File: config.mk
export PLATFORM = asap7
export DESIGN_NAME = ssb_arbiter
export DESIGN_NICKNAME = d
export VERILOG_FILES = /design/src/rtl/ssb_arbiter.sv
export SDC_FILE = /design/constraint.sdc
export NUM_CORES = 1
export LEC_CHECK = 0
export ABC_AREA = 1
export BUFFER_PORTS_ARGS = -buffer_cell BUFx4_ASAP7_75t_R
export CAP_MARGIN = 20
export CORE_AREA = 0.8 0.8 12.6 12.8
export CORNER = TC
export DETAILED_ROUTE_END_ITERATION = 12
export DIE_AREA = 0 0 13.4 13.6
export GPL_TIMING_DRIVEN = 0
export HOLD_SLACK_MARGIN = 2.0
export PLACE_DENSITY_LB_ADDON = 0.25
export SYNTH_ARGS = -nofsm -noshare
export SYNTH_HDL_FRONTEND = slang
export SYNTH_SLANG_ARGS = --single-unit
File: constraint.sdc
# times in ps, capacitances in fF
create_clock -name clk_sys_i -period 580 [get_ports clk_sys_i]
set_input_delay 145 -clock clk_sys_i [delete_from_list [all_inputs] [get_ports clk_sys_i]]
set_output_delay 145 -clock clk_sys_i [all_outputs]
set_load 2 [all_outputs]
File: src/rtl/ssb_arbiter.sv
// Shared system bus interconnect: arbitrates several request/grant hosts onto
// one device bus, decodes the address to a fixed-latency device and routes the
// one-cycle-later response back to the host that was granted.
module ssb_arbiter #(
  parameter int                    NrHosts       = 3,
  parameter int                    NrDevices     = 2,
  parameter bit                    ArbRoundRobin = 1'b1,
  parameter logic [NrDevices*32-1:0] DevStart    = {32'h1a110000, 32'h00000000},
  parameter logic [NrDevices*32-1:0] DevMask     = {32'h0000ffff, 32'h0000ffff}
) (
  input  logic                    clk_sys_i,
  input  logic                    rst_sys_ni,
  input  logic [NrHosts-1:0]      host_req_i,
  input  logic [NrHosts*32-1:0]   host_addr_i,
  input  logic [NrHosts-1:0]      host_we_i,
  input  logic [NrHosts*4-1:0]    host_be_i,
  input  logic [NrHosts*32-1:0]   host_wdata_i,
  output logic [NrHosts-1:0]      host_gnt_o,
  output logic [NrHosts-1:0]      host_rvalid_o,
  output logic [NrHosts-1:0]      host_err_o,
  output logic [31:0]             host_rdata_o,
  output logic [NrDevices-1:0]    dev_req_o,
  output logic [31:0]             dev_addr_o,
  output logic                    dev_we_o,
  output logic [3:0]              dev_be_o,
  output logic [31:0]             dev_wdata_o,
  input  logic [NrDevices*32-1:0] dev_rdata_i
);

  localparam int IdxW = (NrHosts > 1) ? $clog2(NrHosts) : 1;

  logic [IdxW-1:0]      last_q, last_d;
  logic [NrHosts-1:0]   gnt_host_q, gnt_host_d;
  logic [NrDevices-1:0] hit_dev_q, hit_dev_d;
  logic                 miss_q, miss_d;

  logic [NrHosts-1:0]   upper_mask;
  logic [NrHosts-1:0]   req_upper;
  logic [NrHosts-1:0]   req_pick;
  logic [NrHosts-1:0]   gnt;
  logic                 any_gnt;
  logic [NrDevices-1:0] hit;
  logic [NrDevices-1:0] hit_first;

  // Hosts strictly above the last winner get first pick in round-robin mode
  for (genvar gi = 0; gi < NrHosts; gi++) begin : g_mask
    assign upper_mask[gi] = (IdxW'(gi) > last_q);
  end

  assign req_upper = host_req_i & upper_mask;

  // Round-robin searches above last_q first and wraps to the bottom; fixed
  // priority always searches from host 0. Lowest set bit of the chosen set wins.
  always_comb begin
    req_pick = host_req_i;
    if (ArbRoundRobin && (|req_upper)) begin
      req_pick = req_upper;
    end
  end

  assign gnt        = req_pick & (~req_pick + NrHosts'(1));
  assign any_gnt    = |gnt;
  assign host_gnt_o = gnt;

  // Encode the one-hot grant into an index for the round-robin pointer
  always_comb begin
    last_d = '0;
    for (int h = 0; h < NrHosts; h++) begin
      last_d |= IdxW'(h) & {IdxW{gnt[h]}};
    end
  end

  // Drive the shared device bus from the granted host; all zero when idle
  always_comb begin
    dev_addr_o  = '0;
    dev_we_o    = 1'b0;
    dev_be_o    = '0;
    dev_wdata_o = '0;
    for (int h = 0; h < NrHosts; h++) begin
      dev_addr_o  |= host_addr_i[h*32 +: 32]  & {32{gnt[h]}};
      dev_we_o    |= host_we_i[h]             & gnt[h];
      dev_be_o    |= host_be_i[h*4 +: 4]      & {4{gnt[h]}};
      dev_wdata_o |= host_wdata_i[h*32 +: 32] & {32{gnt[h]}};
    end
  end

  // Address decode per device window
  for (genvar gi = 0; gi < NrDevices; gi++) begin : g_decode
    assign hit[gi] = ((dev_addr_o & ~DevMask[gi*32 +: 32]) == DevStart[gi*32 +: 32]);
  end

  // Overlapping windows resolve to the lowest device index
  assign hit_first = hit & (~hit + NrDevices'(1));
  assign dev_req_o = any_gnt ? hit_first : '0;

  // Response bookkeeping captured on the grant cycle
  always_comb begin
    gnt_host_d = gnt;
    hit_dev_d  = dev_req_o;
    miss_d     = any_gnt & ~(|hit);
  end

  // Response-select registers and round-robin pointer
  always_ff @(posedge clk_sys_i or negedge rst_sys_ni) begin
    if (!rst_sys_ni) begin
      gnt_host_q <= '0;
      hit_dev_q  <= '0;
      miss_q     <= 1'b0;
      last_q     <= IdxW'(NrHosts - 1);
    end else begin
      gnt_host_q <= gnt_host_d;
      hit_dev_q  <= hit_dev_d;
      miss_q     <= miss_d;
      if (any_gnt) begin
        last_q <= last_d;
      end
    end
  end

  // Return path: read data of the device hit last cycle, zero on a miss
  always_comb begin
    host_rdata_o = '0;
    for (int d = 0; d < NrDevices; d++) begin
      host_rdata_o |= dev_rdata_i[d*32 +: 32] & {32{hit_dev_q[d]}};
    end
  end

  assign host_rvalid_o = gnt_host_q;
  assign host_err_o    = gnt_host_q & {NrHosts{miss_q}};

endmodule

; Yosys cells after proc, flatten, opt, wreduce, memory -nomap -nowiden
; Index checks and enable logic that the tools add are counted.
; W data, S select, Z words.
[word_totals]
ff_bits = 8
elab_cells = 47
[op_classes]
add_sub_neg = 2
order_cmp = 2
n_eq_ne = 1
muxes = 2
n_bitwise = 32
reduce_logical = 4
[op_table]
columns = op, count
row1 = $and A32 B32 Y32, 8
row2 = $or A32 B32 Y32, 5
row3 = $logic_not A32 Y1, 1
row4 = $eq A16 B13 Y1 const B, 1
row5 = $and A4 B4 Y4, 3
row6 = $and A3 B3 Y3, 3
row7 = $or A4 B4 Y4, 2
row8 = $reduce_or A3 Y1, 2
row9 = $and A1 B1 Y1, 4
row10 = $add A3 B1 Y3 const B, 1
row11 = $mux W3, 1
row12 = $not A3 Y3, 1
row13 = $add A2 B1 Y2 const B, 1
row14 = $and A2 B2 Y2, 1
row15 = $gt A1 B2 Y1 const A, 1
row16 = $gt A2 B2 Y1 const A, 1
row17 = $mux W2, 1
row18 = $not A2 Y2, 1
row19 = $or A1 B1 Y1, 2
row20 = $or A1 B2 Y2, 1
row21 = $reduce_or A2 Y1, 1
row22 = $not A1 Y1, 1

; Depth between registers and ports, before layout
; Gate-level depths: netlist (run 1).
[depth]
depth_word = 15
depth_mapped = 13
depth_no_buf = 11

; Worst setup path after synthesis (run 1)
; OpenSTA, ideal clock, no wires.
[synth_path]
kind = input -> output
start = input host_req_i[2]
end = output dev_req_o[1]
arrival_time_ps = 386.6
t_required_ps = 435.0
path_slack_ps = 48.4
stages = 12
path_buffers = 2
cell_sequence = BUFx6f > NAND2x2 > OAI21x1 > INVx2 > NAND2x2 > BUFx12f > OAI21x1 > NOR2x2 > NOR2x1 > NAND2x1 > NOR2x2 > AND2x4
[synth_between]
elab_chain_len = 14
[synth_lines]
columns = element, line_no
row1 = from (decl), 13  ; input logic [NrHosts-1:0] host_req_i,
row2 = $and A3 B3 Y3, 50  ; assign req_upper = host_req_i & upper_mask;
row3 = $reduce_or A3 Y1, 56  ; if (ArbRoundRobin && (|req_upper)) begin
row4 = $mux W3 (*), 56
row5 = $not A3 Y3, 61  ; assign gnt = req_pick & (~req_pick + NrHosts'(1));
row6 = $add A3 B1 Y3, 61
row7 = $and A3 B3 Y3 (*), 61
row8 = $and A32 B32 Y32, 80  ; dev_addr_o |= host_addr_i[h*32 +: 32] & {32{gnt[h]}};
row9 = $or A32 B32 Y32 (2 in a row), 80
row10 = $logic_not A32 Y1 / $eq A16 B13 Y1 (equally long branches), 89  ; assign hit[gi] = ((dev_addr_o & ~DevMask[gi*32 +: 32]) == DevStart[gi*32 +: 32]);
row11 = $not A2 Y2, 93  ; assign hit_first = hit & (~hit + NrDevices'(1));
row12 = $add A2 B1 Y2, 93
row13 = $and A2 B2 Y2, 93
row14 = $mux W2 (*), 94  ; assign dev_req_o = any_gnt ? hit_first : '0;
row15 = to (decl), 22  ; output logic [NrDevices-1:0] dev_req_o,
; Every way passes the cells marked *; elsewhere a longest branch is shown, timed or not.

; Worst setup path in the final report (run 1)
[layout_path]
start = input host_req_i[1]
end = output dev_req_o[1]
; The elaborated chain is that of the path after synthesis.

==> results of run 1 <==
[state kept, by name, summed over array words and instances (netlist names)]
name,cells
host_rvalid_o,3
hit_dev_q,2
last_q,2
miss_q,1
[final timing paths]
path                                            start                          to  slack [ps]  cells past startpoint
max in group asynchronous                  rst_sys_ni       last_q[1]$_DFFE_PN1P_         458                      1
worst max register to register  last_q[1]$_DFFE_PN1P_      hit_dev_q[1]$_DFF_PN0_         242                     10
worst max-delay path                    host_req_i[1]                dev_req_o[1]          15                     12
min in group asynchronous                  rst_sys_ni  host_rvalid_o[2]$_DFF_PN0_          97                      1
worst min register to register  last_q[1]$_DFFE_PN1P_       last_q[1]$_DFFE_PN1P_          79                      1
worst min-delay path            last_q[1]$_DFFE_PN1P_       last_q[1]$_DFFE_PN1P_          79                      1
[repair_timing]
action | in CTS | in global routing
setup endpoints to repair | 2 | 2
setup buffers | 2 | 7
hold buffers | 0 | 0
gates resized for setup | 1 | 3
pin swaps | 1 | 2
[synthesized netlist by cell type (2+ instances only)]
cell | n | area, sq um
INVx1_ASAP7_75t_R | 50 | 2.19
BUFx2_ASAP7_75t_R | 28 | 2.04
OAI21x1_ASAP7_75t_R | 19 | 2.22
NAND2x2_ASAP7_75t_R | 6 | 0.875
NAND2x1_ASAP7_75t_R | 34 | 2.97
BUFx6f_ASAP7_75t_R | 2 | 0.292
AO22x1_ASAP7_75t_R | 32 | 4.20
AND4x1_ASAP7_75t_R | 8 | 0.816
AND2x2_ASAP7_75t_R | 3 | 0.262
INVx2_ASAP7_75t_R | 3 | 0.175
AO21x1_ASAP7_75t_R | 54 | 4.72
AOI21x1_ASAP7_75t_R | 2 | 0.233
NOR2x1_ASAP7_75t_R | 25 | 2.19
DFFASRHQNx1_ASAP7_75t_R | 8 | 3.03
AO32x1_ASAP7_75t_R | 53 | 6.18
NOR2x2_ASAP7_75t_R | 8 | 1.17
NOR3x1_ASAP7_75t_R | 9 | 1.44
NAND3x1_ASAP7_75t_R | 3 | 0.481
BUFx3_ASAP7_75t_R | 2 | 0.175
[worst max-delay path: cells and delay by family]
kind                   cells  cell delay (ps)
buffers and inverters      3               81
AO/OA/AOI/OAI              1               15
AND/OR/NAND/NOR            8              173
[kinds of logic after synthesis]
group / count (synthesis) / share of synthesized area, %
compound gates: 160 / 47.9
other cells: 1 / 0.119
buf+inv: 87 / 14.3
flops: 8 / 8.28
simple gates: 99 / 29.3
[per-layer routing]
layer,part of all wire [%],GRT usage [%]
M2,30,20.7
M5,12,7.33
M4,17,8.19
M6,0,0
M7,0,0
M3,40,22.1
[power by group]
group / switching (mW) / total, mW / internal (mW)
Clock: 0.00514 / 0.0144 / 0.00923
Sequential: 0.00155 / 0.0145 / 0.0130
Combinational: 0.0777 / 0.190 / 0.112
Total: 0.0843 / 0.219 / 0.134
[final cells by class]
class	instances	area share, %
timing repair buffer	395	50.1
multi-input combinational	259	35.4
sequential	8	3.78
buffer	34	3.66
tap	88	3.20
inverter	53	2.95
tie	8	0.437
clock buffer	3	0.382
[metrics by stage]
step / total power, mW / utilization [%] / cells
3_5_place_dp: 0.202 / 56.4 / 836
6_report: 0.219 / 57.3 / 848
4_1_cts: 0.217 / 56.8 / 841
3_3_place_gp: 0.201 / 56.4 / 836
5_1_grt: 0.227 / 57.3 / 848
2_1_floorplan: 0.104 / - / 362
==> results.txt, run 1 <==
* Most prevalent standard cell on the critical path: NAND2x2_ASAP7_75t_R
* CTS sink cnt: 8
- The worst hold path belongs to the class reg2reg.
* NumNets Final: 1038
* CTS clk-pin slew, worst paths: 12 ps
* Slowest Stage Delay on Critical Path: 37 ps
- Global route overflow: 0
- Element type at the critical path start: input pin
* Max Buffers Root-to-Sink: 2
- In the finished design, the share of the clock period the worst path needs comes to 97.5%.
- After detailed routing, the number of remaining DRC violations is 0.
- Initial core utilization: 26.2%
- Seq/Total Area, Yosys: 8.28%
- Dividing the detail-routed wire length by the instance count gives 2.20 um.
- The first routing iteration left 74 violations.
- Mapped Cells: 355
- Detail Route Antenna Nets: 0
- Vert. Die Dim: 13.6 um
- Across the run, the number of max-cap violations was 0.
- The final hold violation count was 0.
* DRT M2 WL: 553 um
- Signal arrival time at the worst endpoint: 420 ps
- For the pin with the worst max-slew slack, the measured transition is 121 ps.
- Sort of element at the end of the critical path: output port
* Crit Path Class: in2out
- The number of global-route vias before repair is 5548.
- The worst-case IR drop observed on VDD is 0.000627 V.
- Wire length of the first global-routing pass: 2.71 mm
- After filler insertion, the fill cell instance count of the layout stands at 745.
* Most frequent cells in the layout: BUFx4_ASAP7_75t_R (389), AO21x1_ASAP7_75t_R (54), AO32x1_ASAP7_75t_R (53)
- Wire segments on M3 add up to 754 um in the final route.
* # port buffers: 386
- Core outline area: 140 sq um
- Leading cell type in the layout, fill and taps excluded: BUFx4_ASAP7_75t_R
- Clock root buffer: BUFx4_ASAP7_75t_R
* Top FF cell, synth: DFFASRHQNx1_ASAP7_75t_R
- Across the routed clock network, the largest skew measured is 0.784 ps.
- Final max-slew violation count: 0
- Setup repair after global routing left no endpoint under its margin.
- Via count: 5435
- In the final layout, the share of cells above drive strength 1 is 60.0%.
- In this run the static leakage power is 79.1 nW.
- Summing every instance area after synthesis gives 36.6 sq um.
* Count of standard-cell rows: 44
* Via-per-instance ratio: 6.41
- Data on the critical path is required at its endpoint by 435 ps.
- The slowest stage of the critical path is the NAND2x2_ASAP7_75t_R cell.
* Area Growth Syn to Fin: 119%
* H-tree lvl count: 1
- The tightest hold path in the finished design has a slack of 78.6 ps.
- Async set or reset register ratio after synthesis: 100%
- The synthesized netlist contains 25 unique library cells.
- Dividing total power by cell area gives a power density of 2730 nW/um^2.
* Mean Syn Cell Area: 0.103 sq um
- Highest net fanout along the worst path: 10
* Final setup violation count: 0
* Place WS: -22.1 ps
- Drt total wl: 1.86 mm
* CTS tree: built
* Final weighted congestion in routability-driven placement: 0.619
- Area enclosed by the die boundary: 182 sq um
- Setup TNS Final: 0 ps
- Shortest clock period the worst path allows after layout: 565 ps
* Outcome: finished, final reports clean
- In the final layout, the multi-input gates occupy 28.4 sq um.
- In this run the cell area measured after placement is 78.9 sq um.
- Traced cell by cell, the critical path runs through BUFx4 -> NAND3x1 -> NAND2x2 -> NAND2x2 -> BUFx12f -> OAI21x1 -> NOR2x2 -> NOR2x1 -> NAND2x2 -> NOR2x2 -> AND2x4 -> BUFx4.
- The clock reaches the later pin of the worst-skew pair after 45 ps.
- Wire length on M4: 322 um
- After synthesis the netlist holds a flip-flop and latch count of 8.
- Yosys warning count: 1
* Io pins: 388
- Count of TritonRoute iterations in the first routing pass: 4
- Headroom to the max-slew limit: 62.2%
- Half-perimeter wire length of the detailed placement result: 1.68 mm
* GRT Overall Usage: 11.8%
- In the post-route analysis, the smallest setup slack over all paths is 14.8 ps.
- Across the whole layout, storage elements account for 3.03 sq um.
* Highest achievable clock rate: 1770 MHz
- Die width: 13.4 um
- Entering global routing, the biggest net connects 12 pins.
- The number of clock buffers added by TritonCTS is 3.
- Fin area: 80.1 sq um
- The number of antenna diodes in the final layout is 0.
No activity file was read; power rests on OpenSTA's default activity.
==> inputs of run 2 (changes only) <==
BUFFER_PORTS_ARGS = default   (was -buffer_cell BUFx4_ASAP7_75t_R)
CORE_AREA = 0.8 0.8 12.5 12.7   (was 0.8 0.8 12.6 12.8)
DIE_AREA = 0 0 13.3 13.5   (was 0 0 13.4 13.6)
DONT_BUFFER_PORTS = 1   (was default)
PLACE_DENSITY = 0.42   (was default)
PLACE_DENSITY_LB_ADDON = default   (was 0.25)
==> run 2 against run 1 <==
Compared with the run above: hold slack worse by 7.6 ps; critical path depth stayed put; cell count is 47% lower; sequential share of layout area is 3.8 points higher; clock skew hardly changed; total power is 42% lower; non-clock buffer count is 395 lower.
==> results.txt, run 2 (synthesis gave the netlist of run 1 again) <==
- Global route overflow: 0
* M2 demand-to-capacity share in global routing: 15.2%
- Power density cells: 3210 nW/um^2
- Wire length on M4: 294 um
* Crit Path Class: in2out
* Via-per-instance ratio: 8.25
- Wire length of the first global-routing pass: 1.99 mm
* Count of standard-cell rows: 44
- The analysis attributes to cell leakage a power of 27.1 nW.
- Post-CTS Setup Inserts: 0
- Final setup violation count: 0
* Drt total wl: 1.42 mm
- Sort of element at the end of the critical path: output port
- IR drop worst, VDD: 0.000542 V
* Total count of hold-check failures in the final report: 0
* H-tree lvl count: 1
* Initial drt markers: 80
- The routed layout has 3737 vias.
- The number of antenna diodes in the final layout is 0.
- CTS tree: built
* Max Buffers Root-to-Sink: 2
- The global routing stage identified its most utilized layer as M3.
* DRT M2 WL: 411 um
- After clock tree synthesis, the repair step resized 0 gates.
- After filler insertion, the fill cell instance count of the layout stands at 695.
* Signal arrival time at the worst endpoint: 415 ps
- Max-cap violations in this run came to 0.
* CTS clk-pin slew, worst paths: 12 ps
- Setup skew after layout: 0.831 ps
* Total clock buffers created by CTS: 3
* Core outline area: 139 sq um
- Final Cycle Share: 96.5%
- Routed len/inst: 3.13 um
* Worst path required time: 435 ps
* Reg2Reg Setup Slack: 216 ps
- Counting every sink on the clock net gives 8.
- R2r endpoint: hit_dev_q[0]$_DFF_PN0_
* Layout cell share with drive strength beyond 1: 16.2%
- Relative to the synthesized area, the layout overhead comes to 8.68%.
- Headroom to the max-slew limit: 62.8%
* Outcome: finished, final reports clean
- The library cell used most frequently in the layout, excluding fill and tap cells, is AO21x1_ASAP7_75t_R.
* Worst-Skew Late Latency: 45 ps
- M4 routing resource usage after global routing: 8.36%
- Detail Route Antenna Nets: 0
- The startpoint identified for the worst register-to-register timing path is last_q[1]$_DFFE_PN1P_.
- STA classifies the critical path startpoint as an input pin.
- Residual DRC count: 0
- Flip-flop count of the largest register after layout: 3
- Half-perimeter wire length of the detailed placement result: 1.26 mm
* WL M3: 546 um
- Entering global routing, the biggest net connects 12 pins.
- At the end of the flow the core is filled with cells to 28.7%.
* Clock root buffer: BUFx4_ASAP7_75t_R
- Io pins: 388
- CTS Hold Buffers Added: 0
* NumNets Final: 643
- Die width: 13.3 um
* Final weighted congestion in routability-driven placement: 0.596
- Count of TritonRoute iterations in the first routing pass: 4
* Most frequent cells in the layout: AO21x1_ASAP7_75t_R (54), AO32x1_ASAP7_75t_R (53), INVx1_ASAP7_75t_R (50)
- Global routing used 15.4% of the available M3 tracks.
- For the final routed database, the setup TNS stands at 0 ps.
* RSZ-0062 raised after global routing: no
- The max-slew violation count came to 0.
* # port buffers: 0
- Static timing analysis puts the maximum clock frequency at 1790 MHz.
- HP Class: in2async
- At the pin with the least slew margin, the transition time is 119 ps.
- Area enclosed by the die boundary: 180 sq um
- Shortest clock period the worst path allows after layout: 560 ps
- Cells on worst reg2reg path: 10
* Initial core utilization: 26.4%
- The number of global-route vias before repair was 4015.
* GRT Overall Usage: 8.67%
- Along the worst path, the maximum fanout reaches 10.
* Vert. Die Dim: 13.5 um
-- run 2: worst max-delay path by stage --
| stage | from | to | slack [ps] |
|---|---|---|---|
| 2_1_floorplan | host_req_i[2] | dev_req_o[1] | 48 |
| 3_3_place_gp | host_req_i[2] | dev_req_o[0] | 19 |
| 3_5_place_dp | host_req_i[2] | dev_req_o[1] | 19 |
| 4_1_cts | host_req_i[2] | dev_req_o[1] | 18 |
| 5_1_grt | host_req_i[2] | dev_req_o[1] | 6 |
| 6_report | host_req_i[2] | dev_req_o[1] | 20 |
-- run 2: cell type report --
cell class	count	area (sq um)	area share, %
tap	88	2.57	6.45
buffer	34	2.89	7.26
tie	8	0.350	0.879
sequential	8	3.03	7.62
multi-input combinational	259	28.3	71.1
clock buffer	3	0.306	0.770
inverter	53	2.36	5.94
-- run 2: worst max-delay path, stage by stage --
cell                 delay [ps]
BUFx6f_ASAP7_75t_R           15
NAND2x2_ASAP7_75t_R          10
OAI21x1_ASAP7_75t_R          45
INVx2_ASAP7_75t_R            19
NAND2x2_ASAP7_75t_R          36
BUFx12f_ASAP7_75t_R          31
OAI21x1_ASAP7_75t_R          15
NOR2x2_ASAP7_75t_R           20
NOR2x2_ASAP7_75t_R           17
NAND2x2_ASAP7_75t_R          16
NOR2x2_ASAP7_75t_R           14
AND2x4_ASAP7_75t_R           23
-- run 2: layer usage --
metal	vias to the layer above	part of all wire [%]
M1	1317	-
M7	-	0
M4	219	21
M2	1686	29
M6	0	0
M5	4	12
M3	511	39
-- run 2: through the flow --
step           hold WS (ps)  power (mW)  worst slack, ps  instances  cell area, sq um
6_report               71.1       0.128             20.1        453              39.8
5_1_grt                70.0       0.134             6.26        453              39.8
4_1_cts                69.7       0.129             18.0        453              39.8
3_5_place_dp           78.8       0.114             18.6        450              39.5
3_3_place_gp           78.3       0.114             19.4        450              39.5
2_1_floorplan          73.9       0.104             48.4        362              36.9
-- run 2: power by group --
part / switching, mW / internal, mW
combinational: 0.0622 / 0.0366
clock: 0.00511 / 0.00923
sequential: 0.00155 / 0.0130
==> inputs of run 3 (changes only) <==
BUFFER_PORTS_ARGS = -buffer_cell BUFx4_ASAP7_75t_R   (was default)
CORE_AREA = 0.8 0.8 12.6 12.8   (was 0.8 0.8 12.5 12.7)
DIE_AREA = 0 0 13.4 13.6   (was 0 0 13.3 13.5)
DONT_BUFFER_PORTS = default   (was 1)
PLACE_DENSITY = 0.67   (was 0.42)
==> run 3 against run 2 <==
Compared with the run above: first-iteration DRC count rose by 21%; sequential power barely moved; die area rose by 1.5%; cell count rose by 87%; wire length rose by 37%; total power rose by 71%; global-route usage rose by 3.7 points; register-to-register slack improved by 22 ps; largest power group unchanged; sequential share of layout area fell by 3.8 points.
==> results.txt, run 3 (synthesis gave the netlist of run 1 again) <==
* Via count of the first global-routing pass: 5633
- Based on the critical path, the design can be clocked at up to 1760 MHz.
- The worst hold path belongs to the class reg2reg.
* Logic pwr share: 86.9%
- The detail route stage leaves a number of antenna-violating nets equal to 0.
- Initial core utilization: 26.2%
* # port buffers: 386
- Wire length on M4: 352 um
- Global routing used 12.4% of the available tracks across all layers.
- Setup TNS Final: 0 ps
- After clock tree synthesis, the flow added hold-fix buffers numbering 0.
- The layout has 775 filler cells.
- After floorplanning, the core was divided into 44 placement rows.
- The cell sitting at the root of the clock tree is a BUFx4_ASAP7_75t_R.
- Count of TritonRoute iterations in the first routing pass: 3
* Transition at the pin with the smallest max-transition slack: 121 ps
- In the routed layout, each cell is associated on average with a via count of 6.45.
* Total clock buffers created by CTS: 3
- Area Growth Syn to Fin: 119%
* CTS clk-pin slew, worst paths: 12 ps
* CTS sink cnt: 8
- Setup violations remaining at the end of the flow were counted as 0.
* Leakage dissipation: 79.1 nW
- Wire length of the first global-routing pass: 2.83 mm
- The core region is 140 sq um.
- Setup skew after layout: 1.02 ps
* Element type at the critical path start: input pin
- Internal power comes to 0.134 mW.
* Switching Share: 38.6%
- CTS tree: built
* Die width: 13.4 um
- At the worst endpoint, the arrival time is 422 ps.
* Final Cycle Share: 97.8%
- Detailed placement ended at an HPWL of 1.76 mm.
- DRT M2 WL: 558 um
- Max Buffers Root-to-Sink: 2
- The worst setup path is captured at an output port.
- Area enclosed by the die boundary: 182 sq um
- Headroom to the max-slew limit: 62.2%
- 0 antenna diodes ended up in the layout.
* Via count: 5462
- Global route overflow: 0
- IR drop worst, VDD: 0.000722 V
- Vert. Die Dim: 13.6 um
* Initial drt markers: 97
- Uppermost layer routed: M5
- Crit Path Class: in2out
- The run finished with clean final reports.
- Part of the total power dissipated in sequential elements: 6.7%
- The finished cells cover 80.0 sq um.
- The library cell used most frequently in the layout, excluding fill and tap cells, is BUFx4_ASAP7_75t_R.
* Final weighted congestion in routability-driven placement: 0.632
- The clock reaches the later pin of the worst-skew pair after 45 ps.
- Routed len/inst: 2.28 um
- Entering global routing, the biggest net connects 12 pins.
- The final hold violation count was 0.
- WL M3: 829 um
- Highest net fanout along the worst path: 10
* H-tree lvl count: 1
- 388 I/O pins were placed.
- Drt total wl: 1.93 mm
- In this run the power density over the cells is 2730 nW/um^2.
- The max-slew violation count was 0.
- RSZ-0062 raised after global routing: no
* Most frequent cells in the layout: BUFx4_ASAP7_75t_R (389), AO21x1_ASAP7_75t_R (54), AO32x1_ASAP7_75t_R (53)
* Layout cell share with drive strength beyond 1: 59.8%
* NumNets Final: 1037
* Flip-flop count of the largest register after layout: 3
- Shortest clock period the worst path allows after layout: 567 ps
* Sw power: 0.0844 mW
* Residual DRC count: 0
* Share of power burned in the clock network: 6.5%
- Summing all placed instances gives a cell area of 78.9 sq um.
* Worst path required time: 435 ps
- The tool flagged a number of max-cap violations equal to 0.
run 3: what timing repair did:
action,CTS,global route
setup buffers,2,6
gates cloned,0,0
endpoints found under the hold margin,0,0
pin swaps,1,3
endpoints found under the setup margin,3,2
resized for setup,2,1
run 3: path summary, 6_finish.rpt:
| check | from | to | slack [ps] | cells past startpoint |
|---|---|---|---|---|
| hold / removal | last_q[1]$_DFFE_PN1P_ | last_q[1]$_DFFE_PN1P_ | 79 | 1 |
| max in group asynchronous | rst_sys_ni | last_q[1]$_DFFE_PN1P_ | 459 | 1 |
| hold reg to reg | last_q[1]$_DFFE_PN1P_ | last_q[1]$_DFFE_PN1P_ | 79 | 1 |
| setup reg to reg | last_q[1]$_DFFE_PN1P_ | hit_dev_q[1]$_DFF_PN0_ | 238 | 10 |
| min in group asynchronous | rst_sys_ni | host_rvalid_o[0]$_DFF_PN0_ | 97 | 1 |
| setup / recovery | host_req_i[1] | dev_req_o[1] | 13 | 12 |
run 3: stage by stage:
stage | power (mW) | cells | utilization (%) | hold slack (ps) | setup WS, ps
after global routing | 0.227 | 847 | 57.2 | 81.5 | 0.266
after floorplan | 0.104 | 362 | - | 73.9 | 48.4
final | 0.219 | 847 | 57.2 | 79.3 | 12.7
after global placement | 0.201 | 836 | 56.4 | 77.2 | -17.1
after detailed placement | 0.202 | 836 | 56.4 | 78.3 | -20.8
after CTS | 0.218 | 841 | 56.8 | 78.0 | 0.689
run 3: routing by layer:
layer	up-vias	GRT usage (%)
M7	-	0
M6	0	0
M5	0	5.91
M4	187	8.87
M3	586	24.3
M2	2585	21.8
M1	2104	-
run 3: cell type report:
class,instances,area [sq um],area share [%]
Multi-Input combinational cell,259,28.3,35.4
Clock buffer,3,0.306,0.383
Tap cell,88,2.57,3.21
Inverter,53,2.36,2.95
Sequential cell,8,3.03,3.79
Buffer,34,2.93,3.66
Timing Repair Buffer,394,40.2,50.2
Tie cell,8,0.350,0.437
run 3: worst max-delay path: stages:
cell	delay (ps)
BUFx4_ASAP7_75t_R	23
AND3x1_ASAP7_75t_R	37
NOR2x2_ASAP7_75t_R	26
BUFx4f_ASAP7_75t_R	33
NAND2x1_ASAP7_75t_R	19
OAI21x1_ASAP7_75t_R	17
NOR2x2_ASAP7_75t_R	20
NOR2x2_ASAP7_75t_R	18
NAND2x2_ASAP7_75t_R	16
NOR2x2_ASAP7_75t_R	15
AND2x4_ASAP7_75t_R	22
BUFx4_ASAP7_75t_R	26
run 3: power by group through the flow:
| stage | Clock, mW | Sequential [mW] | Combinational (mW) |
|---|---|---|---|
| after floorplan | 0 | 0.0146 | 0.0891 |
| after global placement | 0 | 0.0147 | 0.187 |
| after detailed placement | 0 | 0.0147 | 0.188 |
| after CTS | 0.0142 | 0.0145 | 0.189 |
| after global routing | 0.0149 | 0.0146 | 0.198 |
| final | 0.0141 | 0.0146 | 0.190 |
